<file path="src/rtl/sram_seq_pkg.sv">
// Shared state encoding and Bennett phase assignments for the SRAM bank sequencer.
package sram_seq_pkg;

    typedef enum logic [3:0] {
        IDLE,
        ARM,
        ADDR,
        DATA,
        CTRL,
        EN,
        ENOFF,
        RWB,
        FIN
    } seq_state_t;

    localparam int PH_START = 0;
    localparam int PH_ADDR  = 2;
    localparam int PH_DATA  = 4;
    localparam int PH_CTRL  = 6;
    localparam int PH_WEN   = 8;
    localparam int PH_WOFF  = 9;

endpackage

</file>
<file path="src/rtl/bennett_edge_detect.sv">
// Per-phase rise/fall detection of the Bennett phase bus, sampled on clk.
module bennett_edge_detect #(
    parameter int WIDTH = 10
) (
    input  logic             clk,
    input  logic             reset,
    input  logic [WIDTH-1:0] clkp,
    output logic [WIDTH-1:0] rise,
    output logic [WIDTH-1:0] fall
);

    logic [WIDTH-1:0] clkp_q_reg;

    // The delayed copy tracks the bus during reset too, so release never sees a stale edge.
    always_ff @(posedge clk) begin
        clkp_q_reg <= clkp;
    end

    generate
        for (genvar gi = 0; gi < WIDTH; gi++) begin : g_edge
            assign rise[gi] = reset &  clkp[gi] & ~clkp_q_reg[gi];
            assign fall[gi] = reset & ~clkp[gi] &  clkp_q_reg[gi];
        end
    endgenerate

endmodule

</file>
<file path="src/rtl/sram_bank_sequencer.sv">
// Sequences one read/write request per Bennett cycle onto sram_2port_bank and returns its outputs.
module sram_bank_sequencer
    import sram_seq_pkg::*;
#(
    parameter int WIDTH   = 10,
    parameter int ADDR_W  = 5,
    parameter int DATA_W  = 16,
    parameter int TIMEOUT = 1024
) (
    input  logic              clk,
    input  logic              reset,
    input  logic [WIDTH-1:0]  clkp,
    input  logic              req_valid,
    output logic              req_ready,
    input  logic              req_write,
    input  logic [ADDR_W-1:0] req_addr_a,
    input  logic [ADDR_W-1:0] req_addr_b,
    input  logic [DATA_W-1:0] req_wdata,
    output logic [ADDR_W-1:0] addr_a,
    output logic [ADDR_W-1:0] addr_b,
    output logic [DATA_W-1:0] din,
    output logic              read_en,
    output logic              write_en,
    output logic              reg_wrt_bar,
    input  logic [DATA_W-1:0] dout_a,
    input  logic [DATA_W-1:0] dout_b,
    output logic              rsp_valid,
    output logic              rsp_err,
    output logic [DATA_W-1:0] rsp_data_a,
    output logic [DATA_W-1:0] rsp_data_b
);

    localparam int TO_W = (TIMEOUT > 1) ? $clog2(TIMEOUT) : 1;
    localparam int PH_W = (WIDTH > 1) ? $clog2(WIDTH) : 1;

    logic [WIDTH-1:0] rise, fall;

    bennett_edge_detect #(.WIDTH(WIDTH)) u_edge (
        .clk   (clk),
        .reset (reset),
        .clkp  (clkp),
        .rise  (rise),
        .fall  (fall)
    );

    seq_state_t        state_reg, state_next;
    logic              req_write_reg, req_write_next;
    logic [ADDR_W-1:0] req_addr_a_reg, req_addr_a_next;
    logic [ADDR_W-1:0] req_addr_b_reg, req_addr_b_next;
    logic [DATA_W-1:0] req_wdata_reg, req_wdata_next;
    logic [ADDR_W-1:0] addr_a_reg, addr_a_next;
    logic [ADDR_W-1:0] addr_b_reg, addr_b_next;
    logic [DATA_W-1:0] din_reg, din_next;
    logic              read_en_reg, read_en_next;
    logic              write_en_reg, write_en_next;
    logic              reg_wrt_bar_reg, reg_wrt_bar_next;
    logic              rsp_valid_reg, rsp_valid_next;
    logic              rsp_err_reg, rsp_err_next;
    logic [DATA_W-1:0] rsp_data_a_reg, rsp_data_a_next;
    logic [DATA_W-1:0] rsp_data_b_reg, rsp_data_b_next;
    logic [TO_W-1:0]   timeout_reg, timeout_next;
    logic [PH_W-1:0]   wait_phase;
    logic              use_fall;
    logic              edge_hit;

    always_comb begin
        state_next       = state_reg;
        req_write_next   = req_write_reg;
        req_addr_a_next  = req_addr_a_reg;
        req_addr_b_next  = req_addr_b_reg;
        req_wdata_next   = req_wdata_reg;
        addr_a_next      = addr_a_reg;
        addr_b_next      = addr_b_reg;
        din_next         = din_reg;
        read_en_next     = read_en_reg;
        write_en_next    = write_en_reg;
        reg_wrt_bar_next = reg_wrt_bar_reg;
        rsp_valid_next   = 1'b0;
        rsp_err_next     = 1'b0;
        rsp_data_a_next  = rsp_data_a_reg;
        rsp_data_b_next  = rsp_data_b_reg;
        wait_phase       = PH_W'(PH_START);
        use_fall         = 1'b0;

        // Only the single edge the current state waits on may advance it.
        case (state_reg)
            ADDR:    wait_phase = PH_W'(PH_ADDR);
            DATA:    wait_phase = PH_W'(PH_DATA);
            CTRL:    wait_phase = PH_W'(PH_CTRL);
            EN:      wait_phase = PH_W'(PH_WEN);
            ENOFF:   wait_phase = PH_W'(PH_WOFF);
            RWB: begin
                wait_phase = PH_W'(PH_CTRL);
                use_fall   = 1'b1;
            end
            FIN:     use_fall = 1'b1;
            default: ;
        endcase
        edge_hit = use_fall ? fall[wait_phase] : rise[wait_phase];

        case (state_reg)
            IDLE: if (req_valid) begin
                req_write_next  = req_write;
                req_addr_a_next = req_addr_a;
                req_addr_b_next = req_addr_b;
                req_wdata_next  = req_wdata;
                state_next      = ARM;
            end
            ARM: if (edge_hit) state_next = ADDR;
            ADDR: if (edge_hit) begin
                addr_a_next = req_addr_a_reg;
                addr_b_next = req_addr_b_reg;
                state_next  = DATA;
            end
            DATA: if (edge_hit) begin
                din_next   = req_write_reg ? req_wdata_reg : '0;
                state_next = CTRL;
            end
            CTRL: if (edge_hit) begin
                if (req_write_reg) reg_wrt_bar_next = 1'b1;
                else               read_en_next     = 1'b1;
                state_next = EN;
            end
            EN: if (edge_hit) begin
                if (req_write_reg) write_en_next = 1'b1;
                else               read_en_next  = 1'b0;
                state_next = ENOFF;
            end
            ENOFF: if (edge_hit) begin
                write_en_next = 1'b0;
                state_next    = req_write_reg ? RWB : FIN;
            end
            RWB: if (edge_hit) begin
                reg_wrt_bar_next = 1'b0;
                state_next       = FIN;
            end
            FIN: if (edge_hit) begin
                if (!req_write_reg) begin
                    rsp_data_a_next = dout_a;
                    rsp_data_b_next = dout_b;
                end
                rsp_valid_next = 1'b1;
                state_next     = IDLE;
            end
            default: state_next = IDLE;
        endcase

        // A stalled phase bus aborts the request and leaves the bank disabled.
        if (state_reg != IDLE && !edge_hit && timeout_reg == TO_W'(TIMEOUT - 1)) begin
            read_en_next     = 1'b0;
            write_en_next    = 1'b0;
            reg_wrt_bar_next = 1'b0;
            rsp_valid_next   = 1'b1;
            rsp_err_next     = 1'b1;
            state_next       = IDLE;
        end

        timeout_next = (state_reg == IDLE || state_next != state_reg) ? '0 : timeout_reg + 1'b1;
    end

    always_ff @(posedge clk) begin
        if (!reset) begin
            state_reg       <= IDLE;
            req_write_reg   <= 1'b0;
            req_addr_a_reg  <= '0;
            req_addr_b_reg  <= '0;
            req_wdata_reg   <= '0;
            addr_a_reg      <= '0;
            addr_b_reg      <= '0;
            din_reg         <= '0;
            read_en_reg     <= 1'b0;
            write_en_reg    <= 1'b0;
            reg_wrt_bar_reg <= 1'b0;
            rsp_valid_reg   <= 1'b0;
            rsp_err_reg     <= 1'b0;
            rsp_data_a_reg  <= '0;
            rsp_data_b_reg  <= '0;
            timeout_reg     <= '0;
        end else begin
            state_reg       <= state_next;
            req_write_reg   <= req_write_next;
            req_addr_a_reg  <= req_addr_a_next;
            req_addr_b_reg  <= req_addr_b_next;
            req_wdata_reg   <= req_wdata_next;
            addr_a_reg      <= addr_a_next;
            addr_b_reg      <= addr_b_next;
            din_reg         <= din_next;
            read_en_reg     <= read_en_next;
            write_en_reg    <= write_en_next;
            reg_wrt_bar_reg <= reg_wrt_bar_next;
            rsp_valid_reg   <= rsp_valid_next;
            rsp_err_reg     <= rsp_err_next;
            rsp_data_a_reg  <= rsp_data_a_next;
            rsp_data_b_reg  <= rsp_data_b_next;
            timeout_reg     <= timeout_next;
        end
    end

    assign req_ready   = (state_reg == IDLE);
    assign addr_a      = addr_a_reg;
    assign addr_b      = addr_b_reg;
    assign din         = din_reg;
    assign read_en     = read_en_reg;
    assign write_en    = write_en_reg;
    assign reg_wrt_bar = reg_wrt_bar_reg;
    assign rsp_valid   = rsp_valid_reg;
    assign rsp_err     = rsp_err_reg;
    assign rsp_data_a  = rsp_data_a_reg;
    assign rsp_data_b  = rsp_data_b_reg;

    a_en_exclusive: assert property (@(posedge clk) disable iff (!reset)
        !(read_en_reg && write_en_reg));

endmodule
</file>
<file path="config.mk">
export PLATFORM = ihp-sg13g2
export DESIGN_NAME = sram_bank_sequencer
export DESIGN_NICKNAME = d
export VERILOG_FILES = /design/src/rtl/sram_seq_pkg.sv /design/src/rtl/bennett_edge_detect.sv /design/src/rtl/sram_bank_sequencer.sv
export SDC_FILE = /design/constraint.sdc
export NUM_CORES = 1
export LEC_CHECK = 0
export ABC_AREA = 1
export BUFFER_PORTS_ARGS = -buffer_cell sg13g2_buf_2
export CORE_MARGIN = 30
export CORE_UTILIZATION = 40
export CTS_CLUSTER_SIZE = 8
export DETAILED_ROUTE_END_ITERATION = 6
export MAX_ROUTING_LAYER = Metal4
export PLACE_DENSITY = 0.59
export SYNTH_ARGS = -nofsm -noshare
export SYNTH_HDL_FRONTEND = slang
export SYNTH_SLANG_ARGS = --single-unit
</file>
<file path="constraint.sdc">
create_clock -name clk -period 4.7 [get_ports clk]
set_input_delay 1.175 -clock clk [delete_from_list [all_inputs] [get_ports clk]]
set_output_delay 1.175 -clock clk [all_outputs]
set_load 0.05 [all_outputs]
</file>
==> results of run 1 <==
[cell families after synthesis]
| family | after synthesis |
|---|---|
| and+or+nand+nor | 162 |
| AOI/OAI and AO/OA | 171 |
| other | 1 |
| xor gates and xnor gates | 9 |
| buffers and inverters | 135 |
| DFF | 113 |
[cells in the final DEF (no fill, tap or decap), types with 3 or more instances in the layout]
cell and count:
nor2_2 6, nand3b_1 7, buf_1 48, buf_8 33, buf_16 16, nand3_1 23, o21ai_1 75, nor2_1 34
nand2_2 19, nand4_1 3, nand2b_1 5, nor3_1 22, a21oi_1 96, nand2_1 29, buf_2 134, xnor2_1 9
inv_1 106, nor3_2 10, tiehi 113, inv_2 5, dfrbpq_1 113
[per-layer routing]
metal,up-vias,global-route usage
Metal4,0,0
Metal5,-,-
Metal1,2535,-
Metal3,38,0.09989
Metal2,2016,0.1540
[power groups by stage]
stage / clock network (mW) / logic, mW / registers (mW)
after floorplan: 0 / 0.0798 / 1.36
after CTS: 1.42 / 0.120 / 1.35
after global routing: 1.48 / 0.137 / 1.35
after detailed placement: 0 / 0.120 / 1.36
after global placement: 0 / 0.118 / 1.36
final: 1.40 / 0.122 / 1.35
[worst min path at each step]
stage	start	endpoint	slack [ps]	cells past startpoint
after detailed placement	req_addr_a_reg[4]$_SDFFE_PN0P_	addr_a[4]$_SDFFE_PN0P_	280	2
final	rsp_data_a[11]$_SDFFE_PN0P_	rsp_data_a[11]$_SDFFE_PN0P_	280	2
after global routing	rsp_data_b[1]$_SDFFE_PN0P_	rsp_data_b[1]$_SDFFE_PN0P_	300	2
after CTS	req_addr_a_reg[4]$_SDFFE_PN0P_	addr_a[4]$_SDFFE_PN0P_	280	2
after global placement	rsp_data_a[3]$_SDFFE_PN0P_	rsp_data_a[3]$_SDFFE_PN0P_	270	2
after floorplan	req_addr_a_reg[0]$_SDFFE_PN0P_	addr_a[0]$_SDFFE_PN0P_	270	2
[layout make-up]
cell class	instances	share of cell area
Sequential cell	113	0.4177
Timing Repair Buffer	182	0.1180
Clock inverter	15	0.006161
Clock buffer	49	0.1135
Inverter	98	0.04231
Tie cell	113	0.06188
Multi-Input combinational cell	342	0.2404
[worst max-delay path, cell delays in order]
cell and delay [ps]:
buf_2 60, nand2_1 50, nand3_1 100, nand2_2 50, nand2_1 60, nand2_2 40
nand2_2 40, nand3_1 60, nand2_2 100, nand3_1 170, nand4_1 440, nand2_2 120
nand2_2 60, nand2_2 40, nand2_2 90, buf_1 190, nor3_2 100
==> flow_metrics.tcl, run 1 <==
set metrics [dict create \
    hold_path_class "flip-flop to flip-flop" \
    startpoint "clkp[5]" \
    fmax_mhz 369.5 \
    reg2reg_depth 19 \
    clk_pin_slew_worst_paths_ps 20 \
    syn_area_sq_mm 0.009674 \
    cts-buffers-inserted 49 \
    metal2_length_microns 11710 \
    io_buffers 134 \
    grtUsageTotal 0.08592 \
    io_pins 136 \
    grt_pass1_vias 4899 \
    drive_gt1_frac 0.2467 \
    path_class "input pin to flip-flop" \
    rows 41 \
    setup_violations 0 \
    fp.coreArea_sq_mm 0.02403 \
    syn2layout_area_growth_pct 36.98 \
    synth_compound_area_frac 0.1604 \
    synth-main-ff-cell "dfrbpq_1" \
    muxShareOfSynthArea 0 \
    metal4_length_microns 144 \
    crit_arrival_ps 2930 \
    ys_top_cells_by_count "113 x dfrbpq_1, 96 x a21oi_1, 91 x inv_1" \
    rrSetupSlack_ps 2090 \
    final_util 0.5515 \
    routed_wl_microns 21310 \
    die_area_sq_mm 0.04645 \
    dp_slack_ps 1608 \
    combPwrFrac 0.042 \
    diodes 0 \
    finalInstanceArea_sq_mm 0.01325 \
    powerDensity_mw_per_mm2 216.9 \
    finalMaxSlewViolations 0 \
    grt_remaining_overflow 0 \
    whs_ps 281.7 \
    post-cts-setup-buffers 0 \
    vias 4589 \
    pwr-share-clk 0.487 \
    first_pass_iters 4 \
    p_sw_frac 0.1655 \
    hold_viol 0 \
    cp-start-kind "input pin" \
    die_w_microns 215.5 \
    synth_comb_area_leader "compound AO/OA/AOI/OAI gates" \
    power_mw 2.875 \
    post_drt_wl_per_cell_microns 23.37 \
    fin_worst_skew_ps 9.335 \
    final_nets 971 \
    ctsResizeCount 0 \
    grt_max_degree 17 \
    placed_cells_incl_taps 848 \
    violations "fanout limit" \
    cts_tree "built" \
    yosys.area_share.simple 0.1555 \
    drv_fanout 1 \
    synth_top_area_share 0.5722 \
    slew_headroom 0.8173 \
    tns_ps 0 \
    rsz0062_at_grt "no" \
    chipHeight_microns 215.5 \
    max-cap-violations 0 \
    critPathCaptureType "flip-flop" \
    status "finished with violations" \
    multi_input_area_sq_mm 0.003186 \
    drc 0 \
    metal3_length_microns 9460 \
    top_layer "Metal4" \
    r2r_end "timeout_reg[0]$_SDFF_PP0_" \
    yosysMostFrequentCell "dfrbpq_1" \
    dpl_cell_area_sq_mm 0.01167 \
    synth_seq_cells 113 \
    clk_latency_ps 370 \
    ant_nets 0 \
    syn-instance-count 591 \
    grt_pass1_wl_microns 31920 \
    tap_cells 0 \
    ys_seq_area_frac 0.5722 \
    antenna_found_initial 0 \
    setup_slack_ps 1994 \
    syn_avg_cell_area_sq_um 16.37 \
    ys_warn_count 1 \
    initial_core_util 0.4026 \
    post-dp-hpwl_microns 17120 \
    cp.required_ps 4930 \
    p_sw_uw 475.8 \
    crit_fanout 7 \
    internal_power_mw 2.398 \
    holdBufCountCts 0 \
    drt-vias-per-instance 5.032 \
    clockRootBuffer "buf_8" \
    leakagePower_nw 756.2 \
    synth_xor_area_frac 0.01350 \
    fillers 1337 \
    worst_pin_slew_ps 458.2 \
    dr.first_iter.drc_count 205 \
    cts_sinks 113 \
    stdcell_count 912 \
    synth_area_leaders "dfrbpq_1 57%, a21oi_1 9.0%, o21ai_1 7.0%" \
    regArea_sq_mm 0.005536 \
    r2r-start "state_reg[1]$_SDFF_PN0_" \
    synth.distinct_cells 26 \
    gp_congestion 0.7176 \
    endpoint "timeout_reg[0]$_SDFF_PP0_" \
    fin_crit_sh 0.5758 \
    clockBufferDepth 3 \
    ir_worst_vdd_mv 7.960 \
    yosys.area.top_type "dfrbpq_1" \
    h-tree-depth 5 \
    min_period_ps 2706 \
    seqPwrFrac 0.471 \
]
(Power assumes the default switching activity.)
==> run 2, diff against run 1 <==
- clock period: 4.7 -> 2.65 ns (I/O delays scaled with it)
==> run 2 against run 1 <==
The run still ends with fanout limit unresolved. Register-to-register slack lost 1800 ps. Via count is 1.1% higher. Sequential cell count unchanged. Clock power up 79%. Non-clock buffer count up 7. Clock-buffer cell count stayed put. Combinational power is 80% higher. Sequential share of layout area shrank 0.27 points. Sequential power increased by 78%. Highest routed layer unchanged.
==> flow_metrics.tcl, run 2 (synthesized netlist as in run 1, its figures left out) <==
set metrics [dict create \
    grt_max_degree 17 \
    slowest_delay_ps 310 \
    first_pass_iters 4 \
    die_w_microns 215.5 \
    grt_pass1_wl_microns 32580 \
    vias 4640 \
    antenna_found_initial 0 \
    gp_congestion 0.7120 \
    cp.required_ps 2880 \
    drive_gt1_frac 0.2524 \
    rows 41 \
    r2r_end "timeout_reg[1]$_SDFF_PP0_" \
    final_nets 978 \
    hold_viol 0 \
    setup_slack_ps 249.1 \
    grt_remaining_overflow 0 \
    max-cap-violations 0 \
    reg2reg_depth 18 \
    fillers 1376 \
    final_common_cell "buf_2" \
    fin_worst_skew_ps 3.345 \
    tns_ps 0 \
    io_buffers 134 \
    critPathTopFamily "simple AND/OR/NAND/NOR gates" \
    dr.first_iter.drc_count 209 \
    rsz0062_at_grt "no" \
    clk_latency_ps 370 \
    fin_crit_sh 0.9060 \
    drc 0 \
    critPathCaptureType "flip-flop" \
    holdBufCountCts 0 \
    clockBufferDepth 3 \
    dpl_cell_area_sq_mm 0.01175 \
    crit_fanout 8 \
    finalMaxSlewViolations 0 \
    min_period_ps 2401 \
    cts-buffers-inserted 49 \
    grtUsageTotal 0.08753 \
    clockRootBuffer "buf_8" \
    ant_nets 0 \
    cp-start-kind "flip-flop" \
    cts_tree "built" \
    crit_arrival_ps 2630 \
    slew_headroom 0.8401 \
    h-tree-depth 5 \
    worst_pin_slew_ps 401.0 \
    chipHeight_microns 215.5 \
    slowest_stage "nand3_1" \
    dp_slack_ps 128.3 \
    routed_wl_microns 21800 \
    finalInstanceArea_sq_mm 0.01334 \
    post_drt_wl_per_cell_microns 23.72 \
    cp.buffers_inverters 3 \
    cpMostUsedCell "nand2_2" \
    r2r-start "state_reg[1]$_SDFF_PN0_" \
    syn2layout_area_growth_pct 37.87 \
    status "finished with violations" \
    clk_pin_slew_worst_paths_ps 20 \
    setup_violations 0 \
    leakagePower_nw 745.7 \
    die_area_sq_mm 0.04645 \
    ctsResizeCount 0 \
    io_pins 136 \
    post-dp-hpwl_microns 17270 \
    diodes 0 \
    ir_worst_vdd_mv 10.46 \
    fmax_mhz 416.5 \
    grt_pass1_vias 4894 \
    fp.coreArea_sq_mm 0.02403 \
    post-cts-setup-buffers 0 \
    hold_path_class "flip-flop to flip-flop" \
    cts_sinks 113 \
    powerDensity_mw_per_mm2 384.1 \
    violations "fanout limit" \
    hold_depth 2 \
    initial_core_util 0.4026 \
    final_cell_mix "137 x buf_2, 113 x dfrbpq_1, 113 x tiehi" \
    holdPathEnd "addr_a[4]$_SDFFE_PN0P_" \
    drt-vias-per-instance 5.049 \
    power_mw 5.123 \
    cp_cell_sequence "nand2_2 > inv_4 > nand2_2 > buf_1 > nand2_2 > nand2_2 > nand2_1 > nand2_2 > nand2_2 > nand3_1 > nand2_2 > nand3_1 > nand4_1 > nand2_1 > a21oi_1 > nand2_2 > buf_1 > nor3_2" \
    drv_fanout 1 \
    hold_path_startpoint "req_addr_a_reg[4]$_SDFFE_PN0P_" \
    tap_cells 0 \
    path_class "flip-flop to flip-flop" \
    rrSetupSlack_ps 250 \
]
run 2: worst register-to-register path, stage delays in order, from the launching register on:
cell	delay [ps]
dfrbpq_1	270
nand2_2	130
inv_4	40
nand2_2	130
buf_1	150
nand2_2	40
nand2_2	40
nand2_1	40
nand2_2	50
nand2_2	30
nand3_1	90
nand2_2	80
nand3_1	310
nand4_1	240
nand2_1	110
a21oi_1	100
nand2_2	160
buf_1	160
nor3_2	80
run 2: layout make-up:
cell class                      count  area, sq um  area share
Clock buffer                       49         1504      0.1128
Tie cell                          113        820.1     0.06149
Sequential cell                   113         5536      0.4150
Timing Repair Buffer              189         1649      0.1237
Clock inverter                     15        81.65    0.006122
Inverter                           98        560.7     0.04203
Multi-Input combinational cell    342         3186      0.2389
run 2: layer usage:
layer   up-vias  track usage  routed length, microns
Metal3       59      0.09832                    9409
Metal1     2544            -                       -
Metal5        -            -                       0
Metal4        0            0                     345
Metal2     2037       0.1613                   12050
run 2: worst max-delay path by stage:
stage | startpoint | end | slack (ps) | depth (start not counted)
after detailed placement | clkp[4] | timeout_reg[1]$_SDFF_PP0_ | 130 | 15
after global placement | clkp[4] | timeout_reg[0]$_SDFF_PP0_ | 190 | 15
final | state_reg[1]$_SDFF_PN0_ | timeout_reg[1]$_SDFF_PP0_ | 250 | 18
after CTS | state_reg[1]$_SDFF_PN0_ | timeout_reg[1]$_SDFF_PP0_ | 240 | 16
after global routing | state_reg[1]$_SDFF_PN0_ | timeout_reg[1]$_SDFF_PP0_ | 10 | 18
after floorplan | reset | timeout_reg[0]$_SDFF_PP0_ | 730 | 15
run 2: where the power goes:
| group | total, mW | internal, mW | switching, mW |
|---|---|---|---|
| registers | 2.40 | 2.38 | 0.0216 |
| clock network | 2.51 | 1.80 | 0.703 |
| logic | 0.219 | 0.0768 | 0.142 |
| total | 5.12 | 4.25 | 0.867 |
run 2: stage by stage:
stage	util	hold slack, ps	instances
3_5_place_dp	0.4891	276.8	855
3_3_place_gp	0.4891	273.7	855
5_1_grt	0.5551	289.1	919
2_1_floorplan	-	267.5	703
4_1_cts	0.5551	284.0	919
6_report	0.5551	279.9	919
==> run 3, diff against run 2 <==
==> constraint.sdc (replaced) <==
create_clock -name clk -period 2.65 [get_ports clk]
set_input_delay 0.1325 -clock clk [delete_from_list [all_inputs] [get_ports clk]]
set_output_delay 0.1325 -clock clk [all_outputs]
set_load 0.05 [all_outputs]
==> run 3 against run 2 <==
The run still ends with fanout limit unresolved. Clock skew up 4.0 ps. Non-clock buffer count is 68 higher. Clock power about the same. Final area grew 8.2%. Core utilization up 4.6 points. First-iteration DRC count is 12% lower. Combinational power rose by 28%. Highest routed layer unchanged.
==> flow_metrics.tcl, run 3 (synthesized netlist as in run 1, its figures left out) <==
set metrics [dict create \
    status "finished with violations" \
    violations "fanout limit" \
    first_pass_iters 4 \
    gp_congestion 0.7148 \
    drc 0 \
    leakagePower_nw 713.1 \
    dr.first_iter.drc_count 184 \
    clockRootBuffer "buf_8" \
    grt_remaining_overflow 0 \
    cts_sinks 113 \
    cp.buffers_inverters 4 \
    io_pins 136 \
    metal4_length_microns 235 \
    vias 4894 \
    max-cap-violations 0 \
    r2r_end "timeout_reg[7]$_SDFF_PP0_" \
    post_drt_wl_per_cell_microns 22.89 \
    grtUsageTotal 0.09043 \
    endpoint "timeout_reg[7]$_SDFF_PP0_" \
    critPathTopFamily "simple AND/OR/NAND/NOR gates" \
    whs_ps 101.4 \
    power_mw 5.173 \
    diodes 0 \
    slowest_stage "dfrbpq_1" \
    rows 41 \
    tns_ps 0 \
    r2r-start "state_reg[0]$_SDFF_PN0_" \
    rrSetupSlack_ps 270 \
    grt_pass1_wl_microns 33930 \
    drv_fanout 1 \
    routed_wl_microns 22590 \
    cp_cell_sequence "nor2_2 > nand2_2 > inv_8 > buf_1 > o21ai_1 > nand2_2 > nand2_2 > nand3_1 > nand2_2 > nand3_1 > nand4_1 > buf_2 > nand2_2 > nand2_1 > nand2_1 > buf_1 > nor3_2" \
    clk_pin_slew_worst_paths_ps 20 \
    drt-vias-per-instance 4.958 \
    cp-start-kind "flip-flop" \
    path_class "flip-flop to flip-flop" \
    final_cell_mix "137 x buf_2, 113 x dfrbpq_1, 113 x tiehi" \
    clockBufferDepth 3 \
    die_w_microns 215.5 \
    io_buffers 134 \
    fin_crit_sh 0.8974 \
    final_nets 1046 \
    hold_path_class "input pin to flip-flop" \
    worst_pin_slew_ps 416.7 \
    die_area_sq_mm 0.04645 \
    crit_fanout 7 \
    fmax_mhz 420.5 \
    initial_core_util 0.4026 \
    cp.depth 17 \
    ctsResizeCount 0 \
    cp.required_ps 2870 \
    drive_gt1_frac 0.2330 \
    fp.coreArea_sq_mm 0.02403 \
    fillers 1254 \
    reg2reg_depth 17 \
    critPathCaptureType "flip-flop" \
    metal3_length_microns 9649 \
    final_common_cell "buf_2" \
    clk_latency_ps 370 \
    post-dp-hpwl_microns 17080 \
    cts-buffers-inserted 49 \
    slowest_delay_ps 270 \
    antenna_found_initial 0 \
    crit_arrival_ps 2600 \
    setup_violations 0 \
    grt_max_degree 17 \
    startpoint "state_reg[0]$_SDFF_PN0_" \
    rsz0062_at_grt "no" \
    ir_worst_vdd_mv 6.268 \
    fin_worst_skew_ps 7.334 \
    slew_headroom 0.8338 \
    tap_cells 0 \
    hold_viol 0 \
    h-tree-depth 5 \
    powerDensity_mw_per_mm2 358.4 \
    chipHeight_microns 215.5 \
    finalMaxSlewViolations 0 \
    cpMostUsedCell "nand2_2" \
    ant_nets 0 \
    syn2layout_area_growth_pct 49.19 \
    grt_pass1_vias 5167 \
    metal2_length_microns 12710 \
    min_period_ps 2378 \
    cts_tree "built" \
]
==> run 3: cell types whose count changed in the layout (fill, tap and decap cells not counted), sizes merged <==
cell,before,now
dlygate4sd3,0,68
==> run 3: how the worst min path moves through the flow <==
stage | cells past startpoint | endpoint | slack (ps) | startpoint
2_1_floorplan | 0 | u_edge.clkp_q_reg[0]$_DFF_P_ | 160 | clkp[0]
3_3_place_gp | 1 | u_edge.clkp_q_reg[5]$_DFF_P_ | 230 | clkp[5]
3_5_place_dp | 1 | u_edge.clkp_q_reg[5]$_DFF_P_ | 230 | clkp[5]
4_1_cts | 3 | req_wdata_reg[6]$_SDFFE_PN0P_ | 90 | req_valid
5_1_grt | 3 | req_wdata_reg[6]$_SDFFE_PN0P_ | 100 | req_valid
6_report | 3 | req_wdata_reg[6]$_SDFFE_PN0P_ | 100 | req_valid
==> run 3: through the flow <==
stage / cells / util / instance area (sq um) / setup slack, ps
final: 987 / 0.6007 / 14430 / 271.8
after global routing: 987 / 0.6007 / 14430 / 30.08
after CTS: 981 / 0.5985 / 14380 / 206.2
after detailed placement: 849 / 0.4863 / 11680 / 237.5
after global placement: 849 / 0.4863 / 11680 / 291.4
after floorplan: 703 / - / 10490 / 969.9
==> run 3: layout make-up <==
| cell class | instances | area [sq um] | share of cell area |
|---|---|---|---|
| flip-flops and latches | 113 | 5536 | 0.3835 |
| multi-input cells | 342 | 3186 | 0.2207 |
| repair buffers | 257 | 2745 | 0.1902 |
| tie cells | 113 | 820.1 | 0.05682 |
| clock buffers | 49 | 1504 | 0.1042 |
| inverters | 98 | 560.7 | 0.03884 |
| clock inverters | 15 | 81.65 | 0.005657 |
==> run 3: metal layers <==
layer,track usage,vias to the layer above,share of wire
Metal5,-,-,0
Metal4,0,0,0.010
Metal3,0.1006,53,0.43
Metal2,0.1678,2166,0.56
Metal1,-,2675,-
==> run 3: what timing repair did <==
action	in CTS	in global routing
setup endpoints to repair	0	9
hold buffers	68	0
setup buffers	0	6
endpoints found under the hold margin	68	0
==> run 3: power by group <==
group	switching [mW]	internal, mW	total (mW)
sequential	0.0234	2.38	2.40
clock	0.691	1.80	2.49
combinational	0.149	0.130	0.280
total	0.864	4.31	5.17
==> run 3: worst register-to-register path, delay by kind of cell, from the launching register on <==
kind	cells	stage delay (ps)
compound gates	1	130
flops	1	270
buf+inv	4	480
simple gates	12	1340
